File: src/rtl/entropy_ac_scan_controller.sv
// rtl/entropy_ac_scan_controller.sv - AC coefficient scan sequencer feeding a run/level encoder
// Reads each slice coefficient-major, forwards data to the encoder and totals codeword bits.
module entropy_ac_scan_controller #(
  parameter int ENC_LATENCY = 5,
  parameter int MEM_LATENCY = 1
) (
  input  logic        clk,
  input  logic        reset_n,
  input  logic        start,
  input  logic [5:0]  num_blocks,
  output logic        busy,
  output logic        done,
  output logic        rd_en,
  output logic [4:0]  rd_block,
  output logic [5:0]  rd_coef,
  input  logic [31:0] rd_data,
  output logic        enc_rst_n,
  output logic [31:0] coeff_out,
  input  logic [31:0] cw_len,
  output logic [31:0] bit_count
);

  localparam int DL = MEM_LATENCY + 1 + ENC_LATENCY;

  typedef enum logic [2:0] {IDLE, CLEAR, SCAN, DRAIN, DONE} state_t;

  state_t         state;
  logic [5:0]     nb;
  logic [DL-1:0]  vline;
  logic           last_block;
  logic           drain_empty;

  assign last_block  = ({1'b0, rd_block} == (nb - 6'd1));
  // The oldest stage is consumed this cycle, so only younger stages keep DRAIN alive.
  assign drain_empty = ~|vline[DL-2:0];

  always_ff @(posedge clk or negedge reset_n) begin
    if (!reset_n) begin
      vline     <= '0;
      coeff_out <= '0;
    end else begin
      vline     <= {vline[DL-2:0], rd_en};
      coeff_out <= vline[MEM_LATENCY-1] ? rd_data : 32'd0;
    end
  end

  always_ff @(posedge clk or negedge reset_n) begin
    if (!reset_n) begin
      state     <= IDLE;
      nb        <= '0;
      busy      <= 1'b0;
      done      <= 1'b0;
      rd_en     <= 1'b0;
      rd_block  <= '0;
      rd_coef   <= '0;
      enc_rst_n <= 1'b0;
      bit_count <= '0;
    end else begin
      if (state == IDLE && start)
        bit_count <= '0;
      else if (vline[DL-1])
        bit_count <= bit_count + cw_len;

      case (state)
        IDLE: begin
          if (start) begin
            nb    <= (num_blocks > 6'd32) ? 6'd32 : num_blocks;
            busy  <= 1'b1;
            state <= CLEAR;
          end
        end
        CLEAR: begin
          enc_rst_n <= 1'b1;
          if (nb == 6'd0) begin
            state <= DRAIN;
          end else begin
            state    <= SCAN;
            rd_en    <= 1'b1;
            rd_block <= '0;
            rd_coef  <= 6'd1;
          end
        end
        SCAN: begin
          if (last_block && rd_coef == 6'd63) begin
            state    <= DRAIN;
            rd_en    <= 1'b0;
            rd_block <= '0;
            rd_coef  <= '0;
          end else if (last_block) begin
            rd_block <= '0;
            rd_coef  <= rd_coef + 6'd1;
          end else begin
            rd_block <= rd_block + 5'd1;
          end
        end
        DRAIN: begin
          if (drain_empty) begin
            state <= DONE;
            done  <= 1'b1;
          end
        end
        DONE: begin
          done      <= 1'b0;
          busy      <= 1'b0;
          enc_rst_n <= 1'b0;
          state     <= IDLE;
        end
        default: state <= IDLE;
      endcase
    end
  end

endmodule

File: config.mk
export PLATFORM = asap7
export DESIGN_NAME = entropy_ac_scan_controller
export DESIGN_NICKNAME = d
export VERILOG_FILES = /design/src/rtl/entropy_ac_scan_controller.sv
export SDC_FILE = /design/constraint.sdc
export NUM_CORES = 1
export LEC_CHECK = 0
export ABC_AREA = 1
export ABC_CLOCK_PERIOD_IN_PS = 210
export BUFFER_PORTS_ARGS = -buffer_cell BUFx2_ASAP7_75t_R
export CORE_ASPECT_RATIO = 0.6
export CORE_MARGIN = 1
export CORE_UTILIZATION = 40
export CORNER = BC
export DETAILED_ROUTE_END_ITERATION = 8
export GPL_TIMING_DRIVEN = 0
export SYNTH_ARGS = -nofsm -noshare
export SYNTH_HDL_FRONTEND = slang
export SYNTH_SLANG_ARGS = --single-unit
File: constraint.sdc
# times in ps, capacitances in fF
create_clock -name clk -period 210 [get_ports clk]
set_input_delay 42 -clock clk [delete_from_list [all_inputs] [get_ports clk]]
set_output_delay 42 -clock clk [all_outputs]
set_load 1 [all_outputs]
==> impl_metrics.ini, run 1 <==
[status]
status = finished, violations left
violations = setup timing

[sta]
rsz0062_at_grt = true
finClkSkew_ps = 3.93
timing.hold.ws_ps = 2.34
setup_violations = 35
slew_viol_final = 0
period_share = 1.11
worst_pin_slew_ps = 123
max_slew_margin = 0.614
hold_viol_final = 0
clock.fmax_mhz = 4300
period_minus_slack_ps = 232
fin_ws_ps = -22.4

[clock_network]
cts.clk_slew.worst_paths_ps = 23
cts_max_path_buffers = 2
cts_buffers = 9
htreeDepth = 3
cts_tree = done
clock_latency_ps = 53
clock_sinks = 95
cts-root-buf = BUFx4

[critical_path]
arrival_ps = 273
critical_path_class = flip-flop to flip-flop
path_depth = 13
cpPeakStageDelay_ps = 45
worstRegToRegCells = 13
start_kind = flip-flop
crit_family = simple AND/OR/NAND/NOR gates
slowest_stage = DFFASRHQNx1
critPathBufInv = 3
worstPathCellList = INVx2, NAND2x1, INVx1, FAx1, INVx1, NAND2x1, NOR2x1, OAI21x1, NOR2x1, OAI21x1, NAND2x1, AND2x2, OAI21x1
endpoint_kind = flip-flop
cp.required_ps = 250
critPathMaxFanout = 3

[yosys]
syn_area_um2 = 105
synth_flop_cell = DFFASRHQNx1
ys_seq_area_frac = 0.342
syn_area_per_cell_um2 = 0.124
synth-async-reset-ratio = 1.00
ys_ff_latch = 95
synth_top_area_frac = 0.342
synthTopCellsByArea = DFFASRHQNx1, NAND2x1, OAI21x1
syn_inst = 849
synth_warnings = 1
synth_area_leader_cell = DFFASRHQNx1
ys_types = 31

[drt]
wirelength_um = 2440
drt-wirelength-per-cell_um = 1.88
drtAntennaViolNets = 0
drtPass1Iterations = 4
drc = 0
drt_iter0_markers = 153
via_per_inst = 6.27
vias = 8139

[floorplan]
die-area_um2 = 334
die_height_um = 14.6
initial_core_util = 0.406
ios = 152
dieWidth_um = 23.0
num_rows = 46
core-area_um2 = 260

[global_route]
first_global_vias = 7246
grtUsageTotal = 0.0893
grt-ovfl-total = 0
grt_max_degree = 37
grt_first_pass_wirelength_um = 3730

[placed_design]
place_area_um2 = 124
portBuffers = 151
dp_hpwl_um = 2020
dpl.cell_count = 1188
pre_cts_slack_ps = -40.5
gp_congestion = 0.563

[pwr]
vdd_drop_max_v = 0.00908
p_per_area_nw_per_um2 = 44400
p_leak_nw = 72.2

[worst_hold_path]
hp-class = input pin to async pin

[final_layout]
layout-drive-gt1-share = 0.357
antenna-diode-count = 0
final_area_um2 = 136
final_cells = 1298
nets = 1275
area_growth_pct = 28.8

[run]
max-cap-violations = 0
power by group:
part | switching (mW) | internal, mW | leakage (nW)
sequential | 0.200 | 1.03 | 11.0
clock | 0.285 | 0.164 | 1.49
combinational | 2.49 | 1.85 | 59.7
total | 2.97 | 3.05 | 72.2
Yosys cell counts (3+ instances only):
| cell | count |
|---|---|
| AOI21x1 | 56 |
| NAND3x1 | 4 |
| OR2x2 | 4 |
| NAND2x2 | 6 |
| AND2x2 | 55 |
| NOR2x2 | 3 |
| AO22x1 | 8 |
| OAI22x1 | 10 |
| NOR3x1 | 8 |
| DFFASRHQNx1 | 95 |
| INVx2 | 4 |
| BUFx2 | 8 |
| AND3x1 | 9 |
| OAI21x1 | 88 |
| XOR2x1 | 4 |
| NAND2x1 | 135 |
| XNOR2x2 | 13 |
| XOR2x2 | 32 |
| NOR2x1 | 101 |
| OA21x2 | 7 |
| INVx1 | 170 |
| AO21x1 | 15 |
| AO32x1 | 3 |
timing repair:
action | CTS | global route
endpoints found under the hold margin | 37 | 0
setup buffers | 44 | 14
gates resized for setup | 17 | 9
pin swaps | 74 | 39
setup endpoints to repair | 35 | 39
hold buffers | 37 | 0
worst register-to-register path, stage by stage, from the launching register on:
cell and delay (ps):
DFFASRHQNx1 45, INVx2 9, NAND2x1 11, INVx1 10
FAx1 20, INVx1 11, NAND2x1 15, NOR2x1 12
OAI21x1 17, NOR2x1 19, OAI21x1 13, NAND2x1 12
AND2x2 19, OAI21x1 8
through the flow:
step	utilization	setup TNS [ps]	power (mW)
final	0.523	-255	6.02
after global routing	0.523	-549	6.27
after CTS	0.516	-228	5.92
after detailed placement	0.477	-664	5.10
after global placement	0.475	-623	5.07
after floorplan	-	-143	4.43
flip-flops by register name, indices dropped and copies added, names as in the netlist:
name	flops
busy	1
vline	7
state	3
rd_coef	6
nb	6
rd_block	5
enc_rst_n	1
rd_en	1
done	1
coeff_out	32
bit_count	32
path summary, 6_finish.rpt:
check / start / end / slack [ps]
hold reg to reg: vline[3] / vline[4] / 29
max in group asynchronous: reset_n / bit_count[20] / 96
setup reg to reg: bit_count[0] / bit_count[30] / -22
min in group clk: rd_data[1] / coeff_out[1] / 9
hold / removal: reset_n / coeff_out[26] / 2
setup / recovery: bit_count[0] / bit_count[30] / -22
cells by family after synthesis:
kind of cell,after synthesis,share of synthesized area
xor gates and xnor gates,49,0.0751
and+or+nand+nor,330,0.292
buffers and inverters,184,0.0807
DFF,95,0.342
other,1,0.000415
adders and majority gates,3,0.00443
AOI/OAI and AO/OA,187,0.206
placed cells by master (no fill, tap or decap), drive strengths merged:
master,n
NAND3,6
FA,1
XOR2,36
INV,177
OR5,1
AND2,55
BUF,266
AND3,11
TIEHI,95
OAI21,88
OR2,4
DFFASRHQN,95
OA21,7
CKINVDC,4
NAND2,141
NOR3,8
AOI21,56
NOR2,104
MAJ,2
XNOR2,13
OAI22,10
AO32,3
AO22,8
AO21,15
layer usage:
layer  share of wire  wire, um  track usage  up-vias
M6                 0         0            0        0
M4             0.099       242       0.0372      109
M5             0.039        94       0.0221        2
M2              0.49      1180        0.248     4416
M7                 0         0            0        -
M3              0.38       914        0.135      407
M1                 -         -            -     3205
layout make-up:
type | count | area (um2)
fill | 1456 | 124
timing repair buffer | 248 | 19.9
inverter | 175 | 7.92
multi-input combinational | 569 | 61.7
clock buffer | 10 | 1.15
buffer | 8 | 0.656
tap | 92 | 2.68
sequential | 95 | 36.0
clock inverter | 6 | 1.50
tie | 95 | 4.16
Note: power is estimated with default switching activity, not from simulation.
==> run 2: changes to the inputs <==
--- a/config.mk
+++ b/config.mk
@@ -12,6 +12,7 @@
 export CORE_MARGIN = 1
 export CORE_UTILIZATION = 40
 export CORNER = BC
+export CTS_BUF_LIST = BUFx4_ASAP7_75t_R BUFx8_ASAP7_75t_R
 export DETAILED_ROUTE_END_ITERATION = 8
 export GPL_TIMING_DRIVEN = 0
 export SYNTH_ARGS = -nofsm -noshare
==> run 2 against run 1 <==
Largest cell class unchanged. Non-clock buffer count unchanged. Sequential share of layout area about the same. The flow still finishes with violations (setup timing). Via count about the same.
==> impl_metrics.ini, run 2 (synthesis gave the netlist of run 1 again) <==
[drt]
wl_m4_um = 238
vias = 8142
m2Wirelength_um = 1180
drtAntennaViolNets = 0
drc = 0
wirelength_um = 2440
drtPass1Iterations = 4
drt-wirelength-per-cell_um = 1.88
dr_wl_m3_um = 919
via_per_inst = 6.27
drt_iter0_markers = 145

[floorplan]
dieWidth_um = 23.0
core-area_um2 = 260
initial_core_util = 0.406
num_rows = 46
ios = 152
die-area_um2 = 334
die_height_um = 14.6

[sta]
worst_pin_slew_ps = 123
setup_tns_ps = -257
fin_ws_ps = -22.6
hold_viol_final = 0
clock.fmax_mhz = 4300
period_share = 1.11
period_minus_slack_ps = 233
setup_violations = 35
rsz0062_at_grt = true
max_slew_margin = 0.616
slew_viol_final = 0
finClkSkew_ps = 3.81

[clock_network]
cts_buffers = 9
htreeDepth = 3
cts_max_path_buffers = 2
clock_latency_ps = 53
cts-root-buf = BUFx4
clock_sinks = 95
cts.clk_slew.worst_paths_ps = 23
cts_tree = done

[critical_path]
critPathBufInv = 3
cp.required_ps = 250
critPathMaxFanout = 3
worstPathCellList = INVx2, NAND2x1, INVx1, FAx1, INVx1, NAND2x1, NOR2x1, OAI21x1, NOR2x1, OAI21x1, NAND2x1, AND2x2, OAI21x1
cpPeakStageDelay_ps = 45
path_depth = 13
start_kind = flip-flop
endpoint_kind = flip-flop
arrival_ps = 273
crit_family = simple AND/OR/NAND/NOR gates
worstRegToRegCells = 13
slowest_stage = DFFASRHQNx1
critical_path_class = flip-flop to flip-flop

[final_layout]
top_regs = bit_count: 32 flops, coeff_out: 32 flops, vline: 7 flops
area_growth_pct = 28.6
layout_common_cells = BUFx2, INVx1, NAND2x1
antenna-diode-count = 0
layout-drive-gt1-share = 0.357
final_common_cell = BUFx2
final_cells = 1298
nets = 1275

[pwr]
p_leak_nw = 72.0
vdd_drop_max_v = 0.00907
p_per_area_nw_per_um2 = 44200

[status]
violations = setup timing
status = finished, violations left

[global_route]
grtUsageTotal = 0.0894
first_global_vias = 7270
grt_first_pass_wirelength_um = 3740
grt-ovfl-total = 0
grt_max_degree = 37

[placed_design]
dp_hpwl_um = 2020
dpl.cell_count = 1188
portBuffers = 151
gp_congestion = 0.563

[worst_hold_path]
hp-class = input pin to async pin

[run]
max-cap-violations = 0
[run 2: area by class of cell]
type	instances	area, um2
flip-flops and latches	95	36.0
clock buffers	9	0.919
multi-input cells	569	61.7
fillers	1463	124
repair buffers	248	19.9
inverters	175	7.92
clock inverters	7	1.56
plain buffers	8	0.656
well taps	92	2.68
tie cells	95	4.16
[run 2: report_power, final]
group / leakage (nW) / switching (mW) / internal (mW)
clock network: 1.29 / 0.285 / 0.134
registers: 11.0 / 0.201 / 1.03
logic: 59.7 / 2.49 / 1.85
total: 72.0 / 2.97 / 3.01
[run 2: path summary, 6_finish.rpt]
kind | end | from | slack [ps]
max reg2reg | bit_count[30] | bit_count[0] | -23
max | bit_count[30] | bit_count[0] | -23
max in group asynchronous | bit_count[20] | reset_n | 98
min reg2reg | vline[4] | vline[3] | 29
min in group clk | coeff_out[1] | rd_data[1] | 9
min | coeff_out[26] | reset_n | 2
[run 2: timing repair]
item | CTS | global route
hold buffers | 37 | 0
pin swaps | 74 | 39
gates resized for setup | 17 | 9
endpoints found under the setup margin | 35 | 39
hold endpoints to repair | 37 | 0
setup buffers | 44 | 14
[run 2: through the flow]
stage / hold WS [ps] / total power, mW / cell area, um2 / worst slack (ps) / util
6_report: 2.09 / 5.99 / 136 / -22.6 / 0.522
5_1_grt: 0.879 / 6.24 / 136 / -33.1 / 0.522
4_1_cts: 3.68 / 5.89 / 134 / -24.8 / 0.516
3_5_place_dp: 32.5 / 5.10 / 124 / -40.5 / 0.477
3_3_place_gp: 32.7 / 5.07 / 123 / -38.7 / 0.475
2_1_floorplan: 25.1 / 4.43 / 110 / -15.3 / -
[run 2: worst reg2reg max path, stage delays in order, from the launching register on]
cell and delay, ps:
DFFASRHQNx1 45, INVx2 9, NAND2x1 11, INVx1 10, FAx1 20, INVx1 11, NAND2x1 15, NOR2x1 12
OAI21x1 17, NOR2x1 19, OAI21x1 13, NAND2x1 12, AND2x2 19, OAI21x1 8
[run 2: metal layers]
layer	track usage	part of all wire	up-vias
M1	-	-	3205
M2	0.248	0.49	4421
M3	0.136	0.38	403
M4	0.0372	0.098	111
M5	0.0219	0.038	2
M6	0	0	0
M7	0	0	-
==> run 3: changes to the inputs <==
--- a/config.mk
+++ b/config.mk
@@ -5,7 +5,7 @@
 export SDC_FILE = /design/constraint.sdc
 export NUM_CORES = 1
 export LEC_CHECK = 0
-export ABC_AREA = 1
+export ABC_AREA = 0
 export ABC_CLOCK_PERIOD_IN_PS = 210
 export BUFFER_PORTS_ARGS = -buffer_cell BUFx2_ASAP7_75t_R
 export CORE_ASPECT_RATIO = 0.6
==> run 3 against run 2 <==
The flow still finishes with violations (setup timing). Worst hold slack better by 3.1 ps. Combinational power down 12%. Critical path depth down 1. Core utilization down 0.10 points. Final cell count down 7.7%. Critical path type unchanged. Largest cell class unchanged.
==> impl_metrics.ini, run 3 <==
[pwr]
p_per_area_nw_per_um2 = 42600
p_leak_nw = 76.7
vdd_drop_max_v = 0.00853

[drt]
wl_m4_um = 305
drtAntennaViolNets = 0
drt-wirelength-per-cell_um = 2.14
via_per_inst = 7.10
vias = 8504
drtPass1Iterations = 4
drc = 0
dr_wl_m3_um = 991
m2Wirelength_um = 1170
wirelength_um = 2570
drt_iter0_markers = 161

[final_layout]
nets = 1177
final_cells = 1198
layout_common_cells = BUFx2, AND2x2, INVx1
final_common_cell = BUFx2
layout-drive-gt1-share = 0.499
top_regs = bit_count: 32 flops, coeff_out: 32 flops, vline: 7 flops
fillers = 1449
antenna-diode-count = 0
utilization = 0.521
area_growth_pct = 28.3
final_area_um2 = 129

[sta]
fin_ws_ps = -95.7
period_minus_slack_ps = 306
finClkSkew_ps = 4.84
rsz0062_at_grt = true
max_slew_margin = 0.715
clock.fmax_mhz = 3270
setup_tns_ps = -2084
hold_viol_final = 0
setup_violations = 40
slew_viol_final = 0
worst_pin_slew_ps = 91.3
period_share = 1.46

[status]
violations = setup timing
status = finished, violations left

[placed_design]
dp_hpwl_um = 1990
place_area_um2 = 119
gp_congestion = 0.596
dpl.cell_count = 1096
portBuffers = 148
pre_cts_slack_ps = -102

[critical_path]
crit_family = simple AND/OR/NAND/NOR gates
cpPeakStageDelay_ps = 46
worstRegToRegCells = 12
reg2reg_slack_ps = -96
cp.required_ps = 249
slowest_stage = DFFASRHQNx1
critPathBufInv = 2
critical_path_class = flip-flop to flip-flop
timing.rr.end = bit_count[14]
timing.rr.start = bit_count[0]
worstPathCellList = INVx1, AND2x2, FAx1, INVx1, OA211x2, OA31x2, OA211x2, OR3x2, XOR2x2, AND2x4, XNOR2x2, AND2x2
endpoint_kind = flip-flop
arrival_ps = 344
critPathMaxFanout = 4
start_kind = flip-flop

[global_route]
grtUsageTotal = 0.0956
grt_max_degree = 40
grt_first_pass_wirelength_um = 3910
first_global_vias = 7396
grt-ovfl-total = 0

[clock_network]
cts_tree = done
cts.clk_slew.worst_paths_ps = 24
cts_max_path_buffers = 2
htreeDepth = 3
clock_sinks = 95
cts_buffers = 9
clock_latency_ps = 52
cts-root-buf = BUFx4

[floorplan]
die-area_um2 = 321
core-area_um2 = 248
dieWidth_um = 22.5
ios = 152
initial_core_util = 0.406
die_height_um = 14.3
num_rows = 45

[yosys]
synth_commonest_cells = AND2x2, INVx1, DFFASRHQNx1
ys_ff_latch = 95
ys_types = 46
synth_warnings = 1
ys_seq_area_frac = 0.357
syn_inst = 762
synth_flop_cell = DFFASRHQNx1
synthTopCellsByArea = DFFASRHQNx1, AND2x2, XNOR2x2
synth-async-reset-ratio = 1.00
synth_top_area_frac = 0.357
yosysMostFrequentCell = AND2x2
synth_area_leader_cell = DFFASRHQNx1
syn_area_um2 = 101
syn_area_per_cell_um2 = 0.132

[worst_hold_path]
hp-class = input pin to async pin

[run]
max-cap-violations = 0
[run 3: cell count changes in the layout (fill, tap and decap cells not counted), sizes merged, moves of 22 or more]
cell | before | now
NOR2 | 104 | 7
OA211 | 0 | 22
NAND2 | 141 | 22
AOI21 | 56 | 15
AND3 | 11 | 56
OR3 | 0 | 31
AO21 | 15 | 55
AND2 | 55 | 109
OAI21 | 88 | 17
INV | 178 | 118
XOR2 | 36 | 7
XNOR2 | 13 | 55
[run 3: worst max path at each step]
stage	slack [ps]	end	from	depth (start not counted)
floorplan	-82	bit_count[14]	bit_count[0]	12
global placement	-103	bit_count[14]	bit_count[0]	12
detailed placement	-102	bit_count[14]	bit_count[0]	12
CTS	-94	bit_count[14]	bit_count[0]	12
global route	-101	bit_count[14]	bit_count[0]	12
finish	-96	bit_count[14]	bit_count[0]	12
[run 3: layout make-up]
class	instances	area, um2	area share
Buffer	20	1.53	0.0118
Clock buffer	10	1.09	0.00846
Clock inverter	6	1.05	0.00812
Inverter	114	5.23	0.0405
Multi-Input combinational cell	531	58.4	0.452
Sequential cell	95	36.0	0.279
Tap cell	90	2.62	0.0203
Tie cell	95	4.16	0.0321
Timing Repair Buffer	237	19.1	0.148
[run 3: kinds of logic after synthesis]
family	share of synthesized area
and+or+nand+nor	0.254
DFF	0.357
buffers and inverters	0.0667
xor gates and xnor gates	0.0993
AOI/OAI and AO/OA	0.203
other	0.000434
adders and majority gates	0.0190
[run 3: power by group]
part | internal [mW] | switching, mW
Clock | 0.150 | 0.274
Combinational | 2.10 | 1.71
Sequential | 1.04 | 0.235
[run 3: repair_timing]
item,4_1_cts,5_1_grt
cloned,0,0
gates resized for setup,23,7
hold buffers,33,1
hold endpoints to repair,42,1
setup buffers,40,17
endpoints found under the setup margin,50,43
pin swaps,43,38
[run 3: worst reg2reg max path: cells and delay by family (launching register included)]
kind / cells / stage delay (ps)
compound gates: 3 / 77
xor+xnor: 2 / 47
fa+ha+maj: 1 / 22
buf+inv: 2 / 24
flops: 1 / 46
simple gates: 4 / 76
[run 3: per-layer routing]
metal	up-vias	share of wire	GRT usage
M7	-	0	0
M6	0	0	0
M5	0	0.039	0.0264
M4	110	0.12	0.0360
M3	578	0.39	0.147
M2	4648	0.46	0.266
M1	3168	-	-
[run 3: stage by stage]
step / total power, mW / hold slack, ps
5_1_grt: 5.72 / 3.08
4_1_cts: 5.43 / 0.389
3_3_place_gp: 4.74 / 32.5
6_report: 5.51 / 5.20
3_5_place_dp: 4.75 / 32.7
2_1_floorplan: 4.11 / 25.1
